`src/rtl/snooze_countdown.sv`:
```
// Snooze timer: loads whole minutes, counts MM:SS down on the shared 1 Hz tick,
// and pulses expired for one cycle when 00:01 reaches 00:00.
module snooze_countdown #(
    parameter int MIN_W   = 7,
    parameter int MAX_MIN = 99,
    parameter int DEF_MIN = 9
) (
    input  logic             clk,
    input  logic             rst_n,
    input  logic             tick,
    input  logic             start,
    input  logic             cancel,
    input  logic             pause,
    input  logic [MIN_W-1:0] load_min,
    output logic [MIN_W-1:0] min,
    output logic [5:0]       sec,
    output logic             running,
    output logic             paused,
    output logic             expired
);

    localparam logic [MIN_W-1:0] MAX_LOAD = MIN_W'(MAX_MIN);
    localparam logic [MIN_W-1:0] DEF_LOAD = MIN_W'(DEF_MIN);
    localparam logic [MIN_W-1:0] ONE_MIN  = MIN_W'(1);

    typedef enum logic [1:0] {
        IDLE   = 2'd0,
        RUN    = 2'd1,
        PAUSED = 2'd2
    } state_t;

    state_t           state_reg, state_next;
    logic [MIN_W-1:0] min_reg, min_next;
    logic [5:0]       sec_reg, sec_next;
    logic             expired_reg, expired_next;
    logic [MIN_W-1:0] load_value;

    // Zero selects the default snooze length; oversized loads saturate.
    always_comb begin
        if (load_min == '0)
            load_value = DEF_LOAD;
        else if (load_min > MAX_LOAD)
            load_value = MAX_LOAD;
        else
            load_value = load_min;
    end

    always_ff @(posedge clk or negedge rst_n) begin
        if (!rst_n) begin
            state_reg   <= IDLE;
            min_reg     <= '0;
            sec_reg     <= '0;
            expired_reg <= 1'b0;
        end else begin
            state_reg   <= state_next;
            min_reg     <= min_next;
            sec_reg     <= sec_next;
            expired_reg <= expired_next;
        end
    end

    always_comb begin
        state_next   = state_reg;
        min_next     = min_reg;
        sec_next     = sec_reg;
        expired_next = 1'b0;
        if (cancel) begin
            state_next = IDLE;
            min_next   = '0;
            sec_next   = '0;
        end else if (start) begin
            state_next = RUN;
            min_next   = load_value;
            sec_next   = '0;
        end else if (pause) begin
            if (state_reg == RUN)
                state_next = PAUSED;
            else if (state_reg == PAUSED)
                state_next = RUN;
        end else if (tick && state_reg == RUN) begin
            if (sec_reg != 6'd0) begin
                sec_next = sec_reg - 6'd1;
                if (min_reg == '0 && sec_reg == 6'd1) begin
                    state_next   = IDLE;
                    expired_next = 1'b1;
                end
            end else if (min_reg != '0) begin
                sec_next = 6'd59;
                min_next = min_reg - ONE_MIN;
            end else begin
                // 00:00 in RUN cannot be reached; fall back to idle silently.
                state_next = IDLE;
            end
        end
    end

    assign min     = min_reg;
    assign sec     = sec_reg;
    assign running = (state_reg == RUN);
    assign paused  = (state_reg == PAUSED);
    assign expired = expired_reg;

endmodule

```
`config.mk`:
```
export PLATFORM = asap7
export DESIGN_NAME = snooze_countdown
export DESIGN_NICKNAME = d
export VERILOG_FILES = /design/src/rtl/snooze_countdown.sv
export SDC_FILE = /design/constraint.sdc
export NUM_CORES = 1
export LEC_CHECK = 0
export BUFFER_PORTS_ARGS = -buffer_cell BUFx4_ASAP7_75t_R
export CAP_MARGIN = 20
export CORE_MARGIN = 1
export CORE_UTILIZATION = 55
export CORNER = BC
export CTS_CLUSTER_DIAMETER = 15
export DETAILED_ROUTE_END_ITERATION = 7
export GPL_TIMING_DRIVEN = 0
export PLACE_DENSITY = 0.82
export SLEW_MARGIN = 20
export SYNTH_ARGS = -nofsm -noshare
export SYNTH_HDL_FRONTEND = slang
export SYNTH_SLANG_ARGS = --single-unit
```
`constraint.sdc`:
```
# times in ps, capacitances in fF
create_clock -name clk -period 220 [get_ports clk]
set_input_delay 33 -clock clk [delete_from_list [all_inputs] [get_ports clk]]
set_output_delay 33 -clock clk [all_outputs]
set_load 10 [all_outputs]
```
`asap7_excerpts/config.mk`:
```
# From asap7/config.mk (excerpt)
# The design's config.mk overrides what is set with ?=.
export DONT_USE_CELLS          = *x1p*_ASAP7* *xp*_ASAP7*
export DONT_USE_CELLS          += SDF* ICG*
export PLACE_DENSITY ?= 0.60
export MIN_ROUTING_LAYER       ?= M2
export MIN_CLK_ROUTING_LAYER   ?= M4
export MAX_ROUTING_LAYER       ?= M7
```
`asap7_excerpts/tech.lef`:
```
# From asap7/lef/asap7_tech_1x_201209.lef (excerpt)
LAYER M2
  TYPE ROUTING ;
  DIRECTION HORIZONTAL ;
  WIDTH 0.018 ;
  PITCH 0.045 0.036 ;
END M2
LAYER M3
  TYPE ROUTING ;
  DIRECTION VERTICAL ;
  PITCH 0.036 ;
  WIDTH 0.018 ;
END M3
LAYER M4
  TYPE ROUTING ;
  DIRECTION HORIZONTAL ;
  PITCH 0.048 ;
  WIDTH 0.024 ;
END M4
LAYER M5
  TYPE ROUTING ;
  DIRECTION VERTICAL ;
  PITCH 0.048 ;
  WIDTH 0.024 ;
END M5
LAYER M6
  TYPE ROUTING ;
  DIRECTION HORIZONTAL ;
  PITCH 0.064 ;
  WIDTH 0.032 ;
END M6
LAYER M7
  TYPE ROUTING ;
  DIRECTION VERTICAL ;
  PITCH 0.064 ;
  WIDTH 0.032 ;
  TYPE ROUTING ;
  DIRECTION VERTICAL ;
END M7
# From asap7/lef/asap7sc7p5t_28_R_1x_220121a.lef (excerpt)
SITE asap7sc7p5t
  CLASS CORE ;
  SIZE 0.054 BY 0.270 ;
END asap7sc7p5t
```
`asap7_excerpts/setRC.tcl`:
```
# From asap7/setRC.tcl (excerpt)
# kohm/um and fF/um, for estimates until the routed wires are extracted.
set_layer_rc -layer M2 -resistance 4.62311E-02 -capacitance 1.84542E-01
set_layer_rc -layer M3 -resistance 3.63251E-02 -capacitance 1.53955E-01
set_layer_rc -layer M4 -resistance 2.03083E-02 -capacitance 1.89434E-01
set_layer_rc -layer M5 -resistance 1.93005E-02 -capacitance 1.71593E-01
set_layer_rc -layer M6 -resistance 1.18619E-02 -capacitance 1.76146E-01
set_layer_rc -layer M7 -resistance 1.25311E-02 -capacitance 1.47030E-01
set_wire_rc -signal -resistance 3.23151E-02 -capacitance 1.73323E-01
set_wire_rc -clock -resistance 5.13971E-02 -capacitance 1.44549E-01
```
`asap7_excerpts/cells.lib`:
```
/* Excerpt of the cell library that the flow read, with its values unchanged. It holds, for a
   selection of cell families, the type with the most total area after synthesis of run 1. It also
   covers part of the worst setup path after layout of run 1. Delay tables are given for some arcs
   of that path, cut to the rows and columns near its slews and loads. Of an arc's conditions, only
   those that set its delay on the path are kept. Units and nominal conditions, the same in each
   file, are given once. Everything else is left out. */
/* asap7/lib/NLDM/asap7sc7p5t_AO_RVT_FF_nldm_211120.lib.gz */
library (asap7sc7p5t_AO_RVT_FF_nldm_211120) {
  delay_model : table_lookup;
  capacitive_load_unit (1,ff);
  leakage_power_unit : "1pW";
  time_unit : "1ps";
  voltage_unit : "1V";
  nom_temperature : 0;
  nom_voltage : 0.77;
  operating_conditions (PVT_0P77V_0C) {
    process : 1;
    temperature : 0;
    voltage : 0.77;
  }
  cell (AOI21x1_ASAP7_75t_R) {
    area : 0.11664;
    leakage_power () {
      value : 80.7926;
    }
    pin (Y) {
      direction : output;
      function : "(!A1 * !B) + (!A2 * !B)";
    }
    pin (A1) {
      direction : input;
      capacitance : 1.23979;
    }
    pin (A2) {
      direction : input;
      capacitance : 1.08977;
    }
    pin (B) {
      direction : input;
      capacitance : 1.24162;
    }
  }
}
/* asap7/lib/NLDM/asap7sc7p5t_INVBUF_RVT_FF_nldm_220122.lib.gz */
library (asap7sc7p5t_INVBUF_RVT_FF_nldm_211120) {
  cell (INVx1_ASAP7_75t_R) {
    area : 0.04374;
    leakage_power () {
      value : 32.6162;
    }
    pin (Y) {
      direction : output;
      function : "!A";
    }
    pin (A) {
      direction : input;
      capacitance : 0.683716;
    }
  }
}
/* asap7/lib/NLDM/asap7sc7p5t_OA_RVT_FF_nldm_211120.lib.gz */
library (asap7sc7p5t_OA_RVT_FF_nldm_211120) {
  cell (OA21x2_ASAP7_75t_R) {
    area : 0.10206;
    leakage_power () {
      value : 118.393;
    }
    pin (Y) {
      direction : output;
      function : "(A1 * B) + (A2 * B)";
    }
    pin (A1) {
      direction : input;
      capacitance : 0.618357;
    }
    pin (A2) {
      direction : input;
      capacitance : 0.64849;
    }
    pin (B) {
      direction : input;
      capacitance : 0.636321;
    }
  }
}
/* asap7/lib/NLDM/asap7sc7p5t_SIMPLE_RVT_FF_nldm_211120.lib.gz */
library (asap7sc7p5t_SIMPLE_RVT_FF_nldm_250407) {
  lu_table_template (delay_template_7x7) {
    variable_1 : input_net_transition;
    variable_2 : total_output_net_capacitance;
  }
  cell (AND2x2_ASAP7_75t_R) {
    area : 0.08748;
    pin (Y) {
      direction : output;
      function : "(A * B)";
      timing () {
        related_pin : "B";
        timing_sense : positive_unate;
        timing_type : combinational;
        cell_rise (delay_template_7x7) {
          index_1 ("10, 20, 40");
          index_2 ("1.44, 2.88");
          values ( \
            "16.0074, 18.5079", \
            "18.674, 21.1732", \
            "22.2, 24.7497" \
          );
        }
      }
    }
    pin (A) {
      direction : input;
      capacitance : 0.565527;
    }
    pin (B) {
      direction : input;
      capacitance : 0.577011;
    }
  }
  cell (AND3x2_ASAP7_75t_R) {
    area : 0.10206;
    pin (Y) {
      direction : output;
      function : "(A * B * C)";
      timing () {
        related_pin : "B";
        timing_sense : positive_unate;
        timing_type : combinational;
        cell_rise (delay_template_7x7) {
          index_1 ("40, 80");
          index_2 ("2.88, 5.76");
          values ( \
            "29.763, 34.7034", \
            "34.7174, 39.7207" \
          );
        }
      }
    }
    pin (A) {
      direction : input;
      capacitance : 0.654126;
    }
    pin (B) {
      direction : input;
      capacitance : 0.612335;
    }
    pin (C) {
      direction : input;
      capacitance : 0.645518;
    }
  }
  cell (OR3x2_ASAP7_75t_R) {
    area : 0.10206;
    pin (Y) {
      direction : output;
      function : "(A) + (B) + (C)";
      timing () {
        related_pin : "C";
        timing_sense : positive_unate;
        timing_type : combinational;
        cell_rise (delay_template_7x7) {
          index_1 ("10, 20, 40");
          index_2 ("2.88, 5.76, 11.52");
          values ( \
            "16.3105, 20.375, 28.1299", \
            "19.055, 23.1142, 30.8695", \
            "22.815, 26.9135, 34.7136" \
          );
        }
      }
    }
    pin (A) {
      direction : input;
      capacitance : 0.654571;
    }
    pin (B) {
      direction : input;
      capacitance : 0.613134;
    }
    pin (C) {
      direction : input;
      capacitance : 0.643408;
    }
  }
  cell (XNOR2x1_ASAP7_75t_R) {
    area : 0.17496;
    pin (Y) {
      direction : output;
      function : "(A * B) + (!A * !B)";
      timing () {
        related_pin : "B";
        timing_sense : positive_unate;
        timing_type : combinational;
        when : "A";
        cell_rise (delay_template_7x7) {
          index_1 ("10, 20");
          index_2 ("0.72, 1.44");
          values ( \
            "15.2475, 16.6891", \
            "16.9695, 18.4264" \
          );
        }
      }
    }
    pin (A) {
      direction : input;
      capacitance : 1.68122;
    }
    pin (B) {
      direction : input;
      capacitance : 1.69924;
    }
  }
}
/* asap7/lib/NLDM/asap7sc7p5t_SEQ_RVT_FF_nldm_220123.lib */
library (asap7sc7p5t_SEQ_RVT_FF_nldm_220123) {
  lu_table_template (delay_template_7x7) {
    variable_1 : input_net_transition;
    variable_2 : total_output_net_capacitance;
  }
  cell (DFFASRHQNx1_ASAP7_75t_R) {
    area : 0.37908;
    leakage_power () {
      value : 190.671;
    }
    pin (QN) {
      direction : output;
      function : "IQN";
      timing () {
        related_pin : "CLK";
        timing_sense : non_unate;
        timing_type : rising_edge;
        cell_rise (delay_template_7x7) {
          index_1 ("20, 40, 80");
          index_2 ("1.44, 2.88, 5.76");
          values ( \
            "44.7092, 50.5411, 60.2201", \
            "48.6359, 54.4694, 64.1477", \
            "53.786, 59.6159, 69.2883" \
          );
        }
      }
    }
    pin (CLK) {
      direction : input;
      capacitance : 0.503152;
    }
    pin (D) {
      direction : input;
      capacitance : 0.623429;
    }
    pin (RESETN) {
      direction : input;
      capacitance : 0.802909;
    }
    pin (SETN) {
      direction : input;
      capacitance : 1.16446;
    }
    ff (IQN,IQNN) {
      clear : "!SETN";
      clocked_on : "CLK";
      next_state : "!D";
      preset : "!RESETN";
    }
  }
}
```
* Yosys cells after proc, flatten, opt, wreduce, memory -nomap -nowiden
Index checks and enable logic that the tools add are counted.
** Cells by class
- Multiply operators :: 0
- Reductions and logical operators :: 13
- Shift-type cells :: 0
- Order comparisons :: 1
- Equality and inequality tests :: 8
- Divide/modulo/power cells :: 0
- Add/subtract/negate cells :: 2
- Bitwise operators :: 0
- Multiplexer cells :: 29
** Operator list (number)
- two-way mux 7 bit :: 8
- two-way mux 6 bit :: 6
- two-way mux 2 bit :: 9
- logical NOT 7 bit :: 2
- AND reduction 4 bit :: 2
- nonzero test 4 bit :: 2
- > comparator 7 bit (second input constant) :: 1
- nonzero test 7 bit :: 1
- subtractor 7 x 1 -> 7 bit (second input constant) :: 1
- == test 6 x 1 -> 1 bit (second input constant) :: 1
- two-way mux 1 bit :: 6
- inequality test 3 bit (second input constant) :: 2
- nonzero test 3 bit :: 2
- nonzero test 6 bit :: 1
- subtractor 6 x 1 -> 6 bit (second input constant) :: 1
- inequality test 5 x 3 -> 1 bit (second input constant) :: 1
- inequality test 5 x 4 -> 1 bit (second input constant) :: 1
- inequality test 5 bit (second input constant) :: 1
- AND reduction 3 bit :: 1
- == test 2 x 1 -> 1 bit (second input constant) :: 1
- == test 2 bit (second input constant) :: 1
- logical AND 1 bit :: 2
** Word-level totals
- ROM bits :: 0
- Output and inout bits :: 16
- Register bits :: 16
- Word-level logic and storage cells :: 57
- Bits in writable memories :: 0
- Latch bits :: 0
- Memories kept :: 0

* Logic depth before layout (Yosys ltp)
Gate-level depths: netlist of run 1.
- Word-level depth :: 8
- Depth in mapped cells :: 7

* Worst setup path after synthesis of run 1
Ideal clock, no wire load.
- Path type :: reg2reg
- Start point :: register sec_reg[2] (netlist: sec[2])
- End point :: register state_reg[1]
- Data arrival time :: 183.6 ps
- Path slack :: 30.6 ps
- Cell stages (with the launch flop) :: 6
- Period minus slack after synthesis :: 189.4 ps
- Cell sequence :: DFFASRHQNx1 > INVx1 > OR5x1 > OA211x2 > AO21x1 > AO32x1
** On the way
- Cells in the longest elaborated chain, start to end :: 6
- Elaborated cells between the ends (all ways) :: 11
** Ends and longest elaborated chain
- start: declaration :: line 34 : logic [5:0] sec_reg, sec_next;
- start signal: assignment :: line 57 : sec_reg <= sec_next;
- nonzero test 6 bit :: line 81 : if (sec_reg != 6'd0) begin
- two-way mux 2 bit :: line 81
- two-way mux 2 bit :: line 80 : end else if (tick && state_reg == RUN) begin
- two-way mux 2 bit :: line 75 : end else if (pause) begin
- two-way mux 2 bit :: line 71 : end else if (start) begin
- two-way mux 2 bit :: line 67 : if (cancel) begin
- end signal: assignment :: line 55 : state_reg <= state_next;
- end: declaration :: line 32 : state_t state_reg, state_next;
Parallel ways exist; a longest one is shown, timed or not. The select of a mux whose other input is x is not followed.
A chain may end at the register's enable or synchronous reset.

* Final worst setup path of run 1
- Start point :: register min_reg[1] (netlist: min[1])
- End point :: register sec_reg[1] (netlist: sec[1])
** On the way
- Cells in the longest elaborated chain, start to end :: 3
** Ends and longest elaborated chain
- start: declaration :: line 33 : logic [MIN_W-1:0] min_reg, min_next;
- start signal: assignment :: line 56 : min_reg <= min_next;
- nonzero test 7 bit :: line 87 : end else if (min_reg != '0) begin
- nonzero test 4 bit (no line)
- AND reduction 3 bit (no line)
Every way passes these cells.

* Cells and area after synthesis of run 1, for the excerpt's cell types
** Cells by type
- DFFASRHQNx1 :: number 16, total area 6.065 um^2
- AOI21x1 :: number 8, total area 0.933 um^2
- INVx1 :: number 21, total area 0.919 um^2
- OA21x2 :: number 8, total area 0.816 um^2
- AND2x2 :: number 8, total area 0.700 um^2
- XNOR2x1 :: number 2, total area 0.350 um^2
- AND3x2 :: number 1, total area 0.102 um^2
- OR3x2 :: number 1, total area 0.102 um^2
- types not in the excerpt (26) :: number 69, total area 7.582 um^2
- total :: number 134, total area 17.569 um^2

* Cell delays on the worst setup path of the routed design of run 1
Extracted parasitics: loads include the wires, and delays are computed at the effective capacitance, not at the whole load.
** Launch
- Path type :: reg2reg
- Launch clock arrival :: 32.0 ps
** Arcs
- DFFASRHQNx1 :: pins CLK -> QN, edge in and out rise -> rise, wire delay to the input 0.0 ps, input slew 21.5 ps, fanout 6, output load 5.62 fF, arc delay 59.6 ps, arrival at the output 91.7 ps
- AND3x2 :: pins B -> Y, edge in and out rise -> rise, wire delay to the input 1.0 ps, input slew 44.2 ps, fanout 5, output load 4.65 fF, arc delay 33.1 ps, arrival at the output 125.8 ps
- AND4x2 :: pins C -> Y, edge in and out rise -> rise, wire delay to the input 0.5 ps, input slew 21.2 ps, fanout 4, output load 3.45 fF, arc delay 32.6 ps, arrival at the output 158.8 ps
- OR3x2 :: pins C -> Y, edge in and out rise -> rise, wire delay to the input 0.2 ps, input slew 18.5 ps, fanout 3, output load 3.97 fF, arc delay 19.9 ps, arrival at the output 178.9 ps
- XNOR2x1 :: pins B -> Y, edge in and out rise -> rise, wire delay to the input 0.7 ps, input slew 15.3 ps, fanout 1, output load 0.71 fF, arc delay 16.1 ps, arrival at the output 195.8 ps
- AND2x2 :: pins B -> Y, edge in and out rise -> rise, wire delay to the input 0.1 ps, input slew 13.3 ps, fanout 1, output load 0.68 fF, arc delay 15.6 ps, arrival at the output 211.4 ps
** End of the path
- Data arrival time :: 211.4 ps
- Data required time :: 239.5 ps
- Path slack :: 28.1 ps

==> results by stage, run 1 <==
Die:
- From left edge to right edge, the die measures 7.651 um.
- The initial cell density of the core is 0.5793.
- The die covers 58.54 um2.
- The number of top-level pins is 29.
- The area of the core region is 30.33 um2.
- In this run the vertical extent of the chip is 7.651 um.
- The cell row count is 20.

Power and ir drop:
- The design draws 0.0003268 W.
- The leakage component of the power is ~12 nW.
- The worst-case IR drop observed on VDD is 8.810 mV.
- For this design the ratio of total power to cell area is 14500 mW/mm2.

Clocking:
- After clock tree synthesis, the repair step resized 0 gates.
- The buffer depth of the longest clock path is 2.
- In this run, post-CTS hold repair placed 0 buffers.
- Clock latency on the worst-skew pair, taken at its later pin, is between 30 and 40 ps.
- After clock tree synthesis, the clock-pin slew on the worst setup and hold paths is 22 ps.
- After clock tree synthesis, the setup repair step added 0 buffers.
- The cell at the root of the clock tree is BUFx2.
- The number of CTS-inserted buffers is 3.
- CTS built an H-tree with a depth of 1.
- TritonCTS built the clock tree.
- The number of sinks on the clock net is 16.

Global route:
- The leftover overflow at the end of global routing is 0.
- The number of global-route vias before repair came to roughly 1300.
- The first global-routing pass estimated 560 um of wire.
- Entering global routing, the biggest net connects 17 pins.
- For this run, the total global-route usage over all layers was measured as 0.07372.

Critical path:
- The endpoint of the worst register-to-register path is sec[1]$_DFFE_PN0P_.
- Traced cell by cell, the critical path runs through AND3x2 > AND4x2 > OR3x2 > XNOR2x1 > AND2x2.
- Grouping stages by cell kind, the critical path spends the most delay in simple AND/OR/NAND/NOR gates.
- The kind of start point of the critical path is a flip-flop.
- The worst setup path category is reg2reg.
- STA classifies the critical path endpoint as a flip-flop.
- For this run, the slowest stage of the critical path takes roughly 60 ps.
- The highest fanout seen on the critical path is 6.
- The slack of the worst reg-to-reg path is 28 ps.
- For the worst setup path, the data required time is between 200 and 250 ps.
- The worst register-to-register path begins at min[1]$_DFFE_PN0P_.
- The arrival time reported for the critical path endpoint is 211 ps.
- The depth of the worst register-to-register path is 5.
- The largest individual stage delay along the critical path comes from the cell DFFASRHQNx1.
- The number of buffers and inverters on the critical path is 0.

STA:
- The maximum clock skew at final layout is between 2 and 3 ps.
- The maximum frequency from static timing analysis is between 5000 and 6000 MHz.
- The part of the cycle the worst path needs is 0.8724.
- After routing, the total negative slack on setup checks comes to 0 ps.
- The routed design could run at a clock period as short as 191.9 ps.
- The number of pins with negative max-slew slack in the final report is 0.
- The worst relative slew slack is 0.8618.
- The count of endpoints failing hold in the final timing report is 0.
- At the pin with the least slew margin, the transition time is 44.24 ps.
- Setup violations remaining at the end of the flow were counted as 0.
- The setup slack after layout is 28.06 ps.
- Setup repair after global routing left no endpoint under its margin.

Final layout:
- In the final layout, the share of cells above drive strength 1 is 0.4056.
- The register cell area after layout is 6.065 um2.
- The count of nets after finishing is about 190.
- The flip-flop count of the largest register, all copies and words added is 7.
- The number of antenna diodes in the final layout is 0.
- Relative to the synthesized area, the layout overhead comes to 28.30%.
- After filler insertion, the fill cell instance count of the layout stands at around 160.
- The total non-filler cell area in the finished layout is 22.54 um2.
- The area taken by multi-input logic gates is a little under 10 um2.

Placed design:
- During placement, the flow inserted port buffers numbering 27.
- The post-place instance area is 22.15 um2.
- The congestion estimate from routability-driven global placement came to 0.4980.
- Prior to clock tree synthesis, the placed netlist has a worst setup slack of 26.96 ps.
- The detailed placement HPWL is 274 um.

Synth:
- The number of different library cells in the post-synthesis netlist is 34.
- Of the synthesized area, sequential elements account for 0.3452.
- The share of Yosys cell area claimed by the top area cell type is 0.3452.
- The commonest cells after synthesis are 21 x INVx1, 16 x DFFASRHQNx1, 9 x AO21x1, 9 x NAND2x1.
- Summing every instance area after synthesis gives 17.57 um2.
- The per-instance average area after synthesis is approximately 0.13 um2.
- For this run, the leading register cell type out of synthesis is DFFASRHQNx1.
- The most common cell in the synthesized netlist is INVx1.
- By area the synthesized netlist is led by DFFASRHQNx1 35%, AOI21x1 5.3%, INVx1 5.2%.
- The synthesized instance count is 134.
- Counting flops with an async set or reset pin after synthesis yields a share of 1.000.
- The register bit total from synthesis is 16.
- The biggest area contributor in the post-synthesis netlist is DFFASRHQNx1.
- For this run, the number of Yosys warnings is 1.

Route:
- The number of violations reported at the end of detailed-routing iteration 0 is 44.
- After detailed routing, the total wire length is 329 um.
- For this run, design rule violations remaining after detail routing come to 0.
- The first TritonRoute pass finished after 2 iterations.
- The residual antenna-violating net count after detailed routing is 0.
- The via density per instance is between 6 and 7.
- The via count is 1381.
- After detailed routing, the average wire length per cell comes to 1.495 um.

Job:
- Max-cap violations in this run came to 0.

Run status:
- The run finished with clean final reports.

Hold path:
- In this run the worst hold path is classified as in2async.
metal layers:
| layer | global-route usage | routed length, um | vias up |
|---|---|---|---|
| M1 | - | - | 528 |
| M2 | 0.1636 | 123 | 749 |
| M3 | 0.1506 | 163 | 89 |
| M4 | 0.01979 | 29 | 15 |
| M5 | 0.02597 | 14 | 0 |
| M6 | 0 | 0 | 0 |
| M7 | 0 | 0 | - |
cell families after synthesis:
family,share of synthesized area
xor gates and xnor gates,0.06556
DFF,0.3452
AOI/OAI and AO/OA,0.2398
and+or+nand+nor,0.2440
other,0.002490
buffers and inverters,0.1029
power breakdown:
part	leakage (nW)	switching, W	total, W	internal (W)
sequential	1.70	0.0000108	0.0000941	0.0000833
combinational	10.3	0.0000867	0.000159	0.0000720
clock	0.283	0.0000351	0.0000740	0.0000389
total	12.3	0.000133	0.000327	0.000194
cell usage in the layout (no fill, tap or decap), types with 3 or more instances in the layout:
cell         count
AND3x1           4
OA211x2          3
AOI211x1         3
XNOR2x2          4
BUFx4           27
NAND2x1          9
NOR2x1           5
TIEHIx1         16
OA21x2           8
BUFx2            4
INVx1           21
OR3x1            4
AND2x2           8
DFFASRHQNx1     16
BUFx6f           4
AO21x1           9
AOI21x1          8
worst max-delay path by stage:
stage,start,end,slack [ps],cells past startpoint
floorplan,sec[2]$_DFFE_PN0P_,state_reg[1]$_DFFE_PN0P_,31,5
global placement,start,min[1]$_DFFE_PN0P_,30,7
detailed placement,start,min[1]$_DFFE_PN0P_,27,7
CTS,state_reg[0]$_DFFE_PN0P_,min[1]$_DFFE_PN0P_,30,5
global route,state_reg[0]$_DFFE_PN0P_,min[3]$_DFFE_PN0P_,24,5
finish,min[1]$_DFFE_PN0P_,sec[1]$_DFFE_PN0P_,28,5
metrics by stage:
step | cells | util | hold slack, ps
3_3_place_gp | 216 | 0.7303 | 42.66
2_1_floorplan | 149 | - | 16.10
4_1_cts | 220 | 0.7433 | 0.9744
5_1_grt | 220 | 0.7433 | 0.6579
6_report | 220 | 0.7433 | 1.171
3_5_place_dp | 216 | 0.7303 | 42.39
layout make-up:
type | instances | share of cell area
multi-input combinational | 88 | 0.4282
sequential | 16 | 0.2691
timing repair buffer | 27 | 0.1223
tap | 40 | 0.05175
inverter | 23 | 0.04592
buffer | 6 | 0.03428
tie | 16 | 0.03105
clock buffer | 4 | 0.01746
Power figures use the tool's default switching activity.
==> inputs of run 2 (changes only) <==
- PLACE_DENSITY: 0.82 -> 0.89
==> run 2 against run 1 <==
  * First-iteration DRC count fell by 34%
  * Power barely moved
  * Die area did not move
  * Largest power group unchanged
  * Via count fell by 2.2%
  * Sequential power barely moved
  * Setup slack got worse by 0.44 ps
  * Critical path type unchanged
  * Sequential share of layout area did not move
  * Largest cell class unchanged
  * Critical endpoint is now min[1]$_DFFE_PN0P_
==> results by stage, run 2 (synthesis results as in run 1) <==
Final layout:
- The number of antenna diodes is 0 (unchanged).
- The register cell area after layout is 6.065 um2 (unchanged).
- The area overhead of the layout relative to synthesis was 28.30% (unchanged).
- The count of nets after finishing is 194 (unchanged).
- The layout cell share with drive strength beyond 1 is 0.4056 (unchanged).
- The flip-flop count of the largest register, all copies and words added is 7 (unchanged).
- The area taken by multi-input logic gates is 9.652 um2 (unchanged).
- The library cell used most frequently in the layout, excluding fill and tap cells, is BUFx4.
- The top cell types in the final layout, fill and taps aside, are 27 x BUFx4, 21 x INVx1, 16 x DFFASRHQNx1, 16 x TIEHIx1.
- The filler cell count was 161 (unchanged).

Critical path:
- STA classifies the critical path startpoint as a flip-flop.
- The data required time of the critical path was 240 ps (about the same).
- The worst setup path category is reg2reg.
- The critical-path cell with the highest stage delay is DFFASRHQNx1.
- The largest stage delay on the critical path is 60 ps (about the same).
- On the critical path the largest part of the delay comes from flip-flops.
- The type of element capturing the critical path is a flip-flop.
- The slack of the worst reg-to-reg path is 28 ps (about the same).
- The startpoint of the most critical setup path is state_reg[0]$_DFFE_PN0P_.
- The depth of the worst register-to-register path is 5 (unchanged).
- The critical register-to-register path startpoint is state_reg[0]$_DFFE_PN0P_.
- The number of buffers and inverters on the critical path is 1 (+1).
- The endpoint of the worst register-to-register path is min[1]$_DFFE_PN0P_.
- The signal on the critical path passes through OR4x2 > OA31x2 > BUFx6f > NAND2x1 > OA21x2.
- The highest fanout seen on the critical path is 10 (+4).
- The arrival time reported for the critical path endpoint is 212 ps (about the same).

Route:
- The first-pass iteration count of the detailed router is 2 (unchanged).
- The via count was 1350 (-2.2%).
- The aggregate routed wire length is 331 um (+0.61%).
- The detailed-route wire length per cell is 1.505 um (+0.61%).
- The residual antenna-violating net count after detailed routing came to 0 (unchanged).
- The via density per instance was 6.136 (-2.2%).
- The final routed DRC violation total is 0 (unchanged).
- The number of violations reported at the end of detailed-routing iteration 0 was 29 (-34%).

Power and ir drop:
- The maximum vdd ir drop is 8.866 mV (+0.64%).
- The total net switching power is 0.0001324 W (-0.14%).
- The internal power summed over all cells is 0.0001942 W (about the same).
- The sequential fraction of design power is 0.288 (about the same).
- The power share of the combinational group is 0.487 (about the same).
- The clock power share is 0.225 (about the same).
- The switching power share of the total was 0.4054 (about the same).
- The overall power of the completed layout was 0.0003266 W (about the same).
- The leakage component of the power is 12.33 nW (unchanged).
- The areal power density over the cells came to 14490 mW/mm2 (about the same).

Job:
- The total of max-cap violations is 0 (unchanged).

STA:
- The final sum of negative setup slack came to 0 ps (unchanged).
- The post-route minimum period was 192.4 ps (+0.4403 ps).
- The number of pins with negative max-slew slack in the final report came to 0 (unchanged).
- The worst relative slew slack is 0.8611 (about the same).
- The pin slew with the least headroom to its limit is 44.46 ps (+0.2226 ps).
- The maximum clock skew at final layout is 2.212 ps (-0.3121 ps).
- The final count of negative-setup-slack endpoints is 0 (unchanged).
- Setup repair after global routing left no endpoint under its margin.
- The maximum frequency from static timing analysis came to 5198 MHz (-0.23%).
- The count of endpoints failing hold in the final timing report is 0 (unchanged).
- The part of the cycle the worst path needs is 0.8745 (+0.002001).

Die:
- The initial cell density of the core came to 0.5793 (unchanged).
- The overall die area is 58.54 um2 (unchanged).
- The cell row count came to 20 (unchanged).
- The number of top-level pins is 29 (unchanged).
- The area of the core region is 30.33 um2 (unchanged).
- The vertical die dimension is 7.651 um (unchanged).
- The die boundary width is 7.651 um (unchanged).

Global route:
- The layer carrying the most global-route usage is M3.
- The global-route wire length before repair is 547 um (-2.3%).
- The number of global-route vias before repair was 1327 (+4.1%).
- The largest net degree at the start of global routing is 17 (unchanged).
- The global routing M3 resource utilization came to 0.1517 (+0.001072).
- The leftover overflow at the end of global routing is 0 (unchanged).
- The M2 demand-to-capacity share in global routing is 0.1510 (-0.01258).
- The global router's overall resource usage is 0.07197 (-0.001749).
- The routing usage on M4 was 0.01908 (-0.0007067).

Clocking:
- The worst-skew pair later-pin latency is 32 ps (about the same).
- The number of CTS-inserted buffers was 3 (unchanged).
- The clock transition at the register clock pins on the worst setup and hold paths after CTS is 20 ps (about the same).
- The number of cells upsized or downsized after cts is 0 (unchanged).
- Clock tree synthesis selected as its root buffer the cell BUFx2.
- The clock tree from TritonCTS is built.
- The number of sinks on the clock net was 16 (unchanged).
- The buffer depth of the longest clock path came to 2 (unchanged).
- The buffers inserted during post-CTS setup optimization is 0 (unchanged).
- The number of buffers inserted by hold repair at cts came to 0 (unchanged).
- The count of H-tree levels built during CTS is 1 (unchanged).

Run status:
- The flow ran to the end, and the final reports show no timing, DRC or antenna violations.

Placed design:
- The detailed placement HPWL is 272.5 um (-0.55%).
- The number of buffers inserted by port buffering is 27 (unchanged).
- The final weighted congestion in routability-driven placement was 0.4945 (-0.70%).

Hold path:
- The class of the tightest hold or removal check is in2async.
## run 2: cell counts in the layout (fill, tap and decap cells not counted)
No cell type changed its count.
## run 2: power groups by stage
stage / clock network, W / registers, W / logic [W]
CTS: 0.0000750 / 0.0000940 / 0.000159
floorplan: 0 / 0.0000949 / 0.000125
finish: 0.0000736 / 0.0000940 / 0.000159
global route: 0.0000784 / 0.0000945 / 0.000164
global placement: 0 / 0.0000957 / 0.000157
detailed placement: 0 / 0.0000963 / 0.000158
## run 2: worst max-delay path by stage
stage,end,slack (ps),cells after the start
finish,min[1]$_DFFE_PN0P_,28,5
CTS,min[1]$_DFFE_PN0P_,29,5
global placement,min[1]$_DFFE_PN0P_,30,7
global route,min[1]$_DFFE_PN0P_,24,5
floorplan,state_reg[1]$_DFFE_PN0P_,31,5
detailed placement,min[1]$_DFFE_PN0P_,27,7
## run 2: per-layer routing
layer	wire [um]	up-vias
M1	-	528
M2	114	724
M3	167	78
M4	32	20
M5	16	0
M6	0	0
M7	0	-
## run 2: layout make-up
cell class,count,area share
Multi-Input combinational cell,88,0.4282
Sequential cell,16,0.2691
Timing Repair Buffer,27,0.1223
Tap cell,40,0.05175
Inverter,23,0.04592
Buffer,6,0.03428
Tie cell,16,0.03105
Clock buffer,4,0.01746
## run 2: worst register-to-register path: cells and delay by family (launching register included)
kind	cells	stage delay [ps]
AO/OA/AOI/OAI	2	44
flip-flops	1	60
AND/OR/NAND/NOR	2	56
buffers and inverters	1	21
## run 2: metrics by stage
step                      instance area, um2  hold WS [ps]  cells  setup WS (ps)    util
after CTS                              22.54         1.044    220          28.61  0.7433
after floorplan                        18.23         16.10    149          30.58       -
after global routing                   22.54        0.4925    220          24.30  0.7433
after detailed placement               22.15         42.68    216          27.41  0.7303
final                                  22.54        0.7848    220          27.62  0.7433
after global placement                 22.15         42.73    216          29.91  0.7303
==> inputs of run 3 (changes only) <==
- CORE_UTILIZATION: 55 -> 59
- PLACE_DENSITY: 0.89 -> 0.94
- clock period: 220 -> 230 ps (I/O delays scaled with it)
==> run 3 against run 2 <==
  * Combinational power shrank 4%
  * Critical path depth did not move
  * Worst hold slack improved by 10 ps
  * Global-route usage rose by 0.75 points
  * Maximum frequency down 0.64%
  * Sequential share of layout area about the same
  * Cell area barely moved
  * Final cell count fell by 0.45%
  * Utilization up 7.1 points
  * Via count up 2.8%
  * Setup slack better by 8.8 ps
  * Flip-flop and latch count unchanged
  * Highest routed layer unchanged
==> results by stage, run 3 (synthesis results as in run 1) <==
Clocking:
- The number of CTS-inserted buffers is 3 (unchanged).
- The number of cells upsized or downsized after cts is 0 (unchanged).
- The buffers inserted during post-CTS setup optimization is 0 (unchanged).
- The worst-skew pair later-pin latency is 34 ps (about the same).
- The count of H-tree levels built during CTS is 1 (unchanged).
- The cell sitting at the root of the clock tree is a BUFx2.
- The clock transition at the register clock pins on the worst setup and hold paths after CTS is 22 ps (+2 ps).
- The number of sinks on the clock net is 16 (unchanged).
- The clock tree from TritonCTS is built.
- The buffer depth of the longest clock path came to 2 (unchanged).

Power and ir drop:
- The areal power density over the cells came to 13940 mW/mm2 (-3.8%).
- The overall power of the completed layout is 0.0003144 W (-3.7%).
- The leakage component of the power came to 12.37 nW (+0.35%).
- The maximum vdd ir drop is 7.419 mV (-16%).

Critical path:
- The critical path in this run is classified as reg2reg.
- The slack of the worst reg-to-reg path came to 36 ps (+9 ps).
- The data required time of the critical path is 251 ps (+11 ps).
- The kind of start point of the critical path is a flip-flop.
- The arrival time reported for the critical path endpoint was 215 ps (+3 ps).
- The highest fanout seen on the critical path is 10 (unchanged).
- The worst setup path is captured at a flip-flop.

Final layout:
- The share of the core filled with cells in the final layout is 0.8142 (+0.07094).
- The post-route non-filler standard cell count is 219 (-0.45%).
- The flip-flop count of the largest register, all copies and words added was 7 (unchanged).
- In the layout the commonest cells are 27 x BUFx4, 21 x INVx1, 16 x DFFASRHQNx1, 16 x TIEHIx1.
- The register cell area after layout is 6.065 um2 (unchanged).
- The layout cell share with drive strength beyond 1 came to 0.4088 (+0.003284).
- The area overhead of the layout relative to synthesis is 28.38% (about the same).
- The filler cell count is 136 (-16%).
- The area taken by multi-input logic gates came to 9.652 um2 (unchanged).
- The count of nets after finishing came to 195 (+0.52%).
- The number of antenna diodes came to 0 (unchanged).
- The library cell used most frequently in the layout, excluding fill and tap cells, is BUFx4.

Global route:
- The global-route wire length before repair came to 580 um (+6.0%).
- The largest net degree at the start of global routing is 17 (unchanged).
- The leftover overflow at the end of global routing came to 0 (unchanged).
- The number of global-route vias before repair is 1330 (+0.23%).
- The global router's overall resource usage is 0.07951 (+0.007541).

Die:
- The cell row count is 19 (-5.0%).
- The vertical die dimension was 7.456 um (-2.5%).
- The die boundary width is 7.456 um (-2.5%).
- The area of the core region is 27.70 um2 (-8.7%).
- The initial cell density of the core came to 0.6342 (+0.05488).
- The number of top-level pins is 29 (unchanged).
- The overall die area came to 55.59 um2 (-5.0%).

Route:
- The number of violations reported at the end of detailed-routing iteration 0 is 13 (-55%).
- The residual antenna-violating net count after detailed routing is 0 (unchanged).
- The via density per instance is 6.338 (+3.3%).
- The aggregate routed wire length is 341 um (+3.0%).
- The final routed DRC violation total is 0 (unchanged).
- The detailed-route wire length per cell is 1.557 um (+3.5%).
- The first-pass iteration count of the detailed router came to 2 (unchanged).
- The via count came to 1388 (+2.8%).

STA:
- The pin slew with the least headroom to its limit is 44.23 ps (-0.2250 ps).
- The final count of negative-setup-slack endpoints was 0 (unchanged).
- The final sum of negative setup slack is 0 ps (unchanged).
- The count of endpoints failing hold in the final timing report is 0 (unchanged).
- The post-route minimum period was 193.6 ps (+1.237 ps).
- The number of pins with negative max-slew slack in the final report is 0 (unchanged).
- The worst relative slew slack came to 0.8618 (about the same).
- Setup repair after global routing left no endpoint under its margin.
- The part of the cycle the worst path needs is 0.8418 (-0.03264).
- The maximum frequency from static timing analysis was 5165 MHz (-0.64%).
- The maximum clock skew at final layout is 3.278 ps (+1.066 ps).

Job:
- The total of max-cap violations is 0 (unchanged).

Placed design:
- The number of cells in the design after placement is 214 (-0.93%).
- The number of buffers inserted by port buffering is 27 (unchanged).
- The detailed placement HPWL is 273.6 um (+0.40%).
- The final weighted congestion in routability-driven placement is 0.4999 (+1.1%).

Hold path:
- The tightest min-delay check is of the in2async type.

Run status:
- The flow ran to the end, and the final reports show no timing, DRC or antenna violations.
run 3: cell count changes in the layout (fill, tap and decap cells not counted), sizes merged:
cell,delta
BUF,+1
run 3: per-layer routing:
layer  share of wire  wire, um  track usage  up-vias
M6                 0         0            0        0
M1                 -         -            -      531
M5             0.041        14      0.03252        0
M7                 0         0            0        -
M4             0.097        33      0.02391       20
M2              0.35       121       0.1645      750
M3              0.50       171       0.1669       87
run 3: layout make-up:
cell class,instances,area share
clock buffers,4,0.01745
tie cells,16,0.03103
plain buffers,6,0.03426
well taps,38,0.04913
repair buffers,28,0.1254
inverters,23,0.04590
multi-input cells,88,0.4279
flip-flops and latches,16,0.2689
run 3: repair_timing:
item	in CTS	in global routing
endpoints found under the setup margin	0	0
hold buffers	0	1
hold endpoints to repair	0	4
run 3: path summary, 6_finish.rpt:
kind | end | depth (start not counted) | start
max | min[1]$_DFFE_PN0P_ | 5 | state_reg[0]$_DFFE_PN0P_
min | min[6]$_DFFE_PN0P_ | 2 | rst_n
max reg2reg | min[1]$_DFFE_PN0P_ | 5 | state_reg[0]$_DFFE_PN0P_
min reg2reg | sec[3]$_DFFE_PN0P_ | 2 | sec[3]$_DFFE_PN0P_
max in group asynchronous | sec[2]$_DFFE_PN0P_ | 2 | rst_n
min in group clk | min[2]$_DFFE_PN0P_ | 3 | cancel
run 3: stage by stage:
| step | worst slack (ps) | area (um2) | hold slack, ps |
|---|---|---|---|
| after floorplan | 40.58 | 18.23 | 17.60 |
| after global placement | 38.09 | 22.09 | 43.61 |
| after detailed placement | 35.94 | 22.09 | 43.28 |
| after CTS | 38.19 | 22.48 | 0.1541 |
| after global routing | 34.07 | 22.56 | 9.708 |
| final | 36.38 | 22.56 | 10.75 |
run 3: critical path, stage by stage (launching register included):
cell and delay (ps):
DFFASRHQNx1 60, OR4x2 46, OA31x2 26, BUFx6f 20, NAND2x1 9, OA21x2 17
run 3: power by group:
| part | leakage, nW | switching, W | internal, W | total, W |
|---|---|---|---|---|
| Combinational | 10.4 | 0.0000833 | 0.0000691 | 0.000152 |
| Clock | 0.283 | 0.0000349 | 0.0000371 | 0.0000721 |
| Sequential | 1.70 | 0.0000102 | 0.0000797 | 0.0000899 |
| Total | 12.4 | 0.000128 | 0.000186 | 0.000314 |
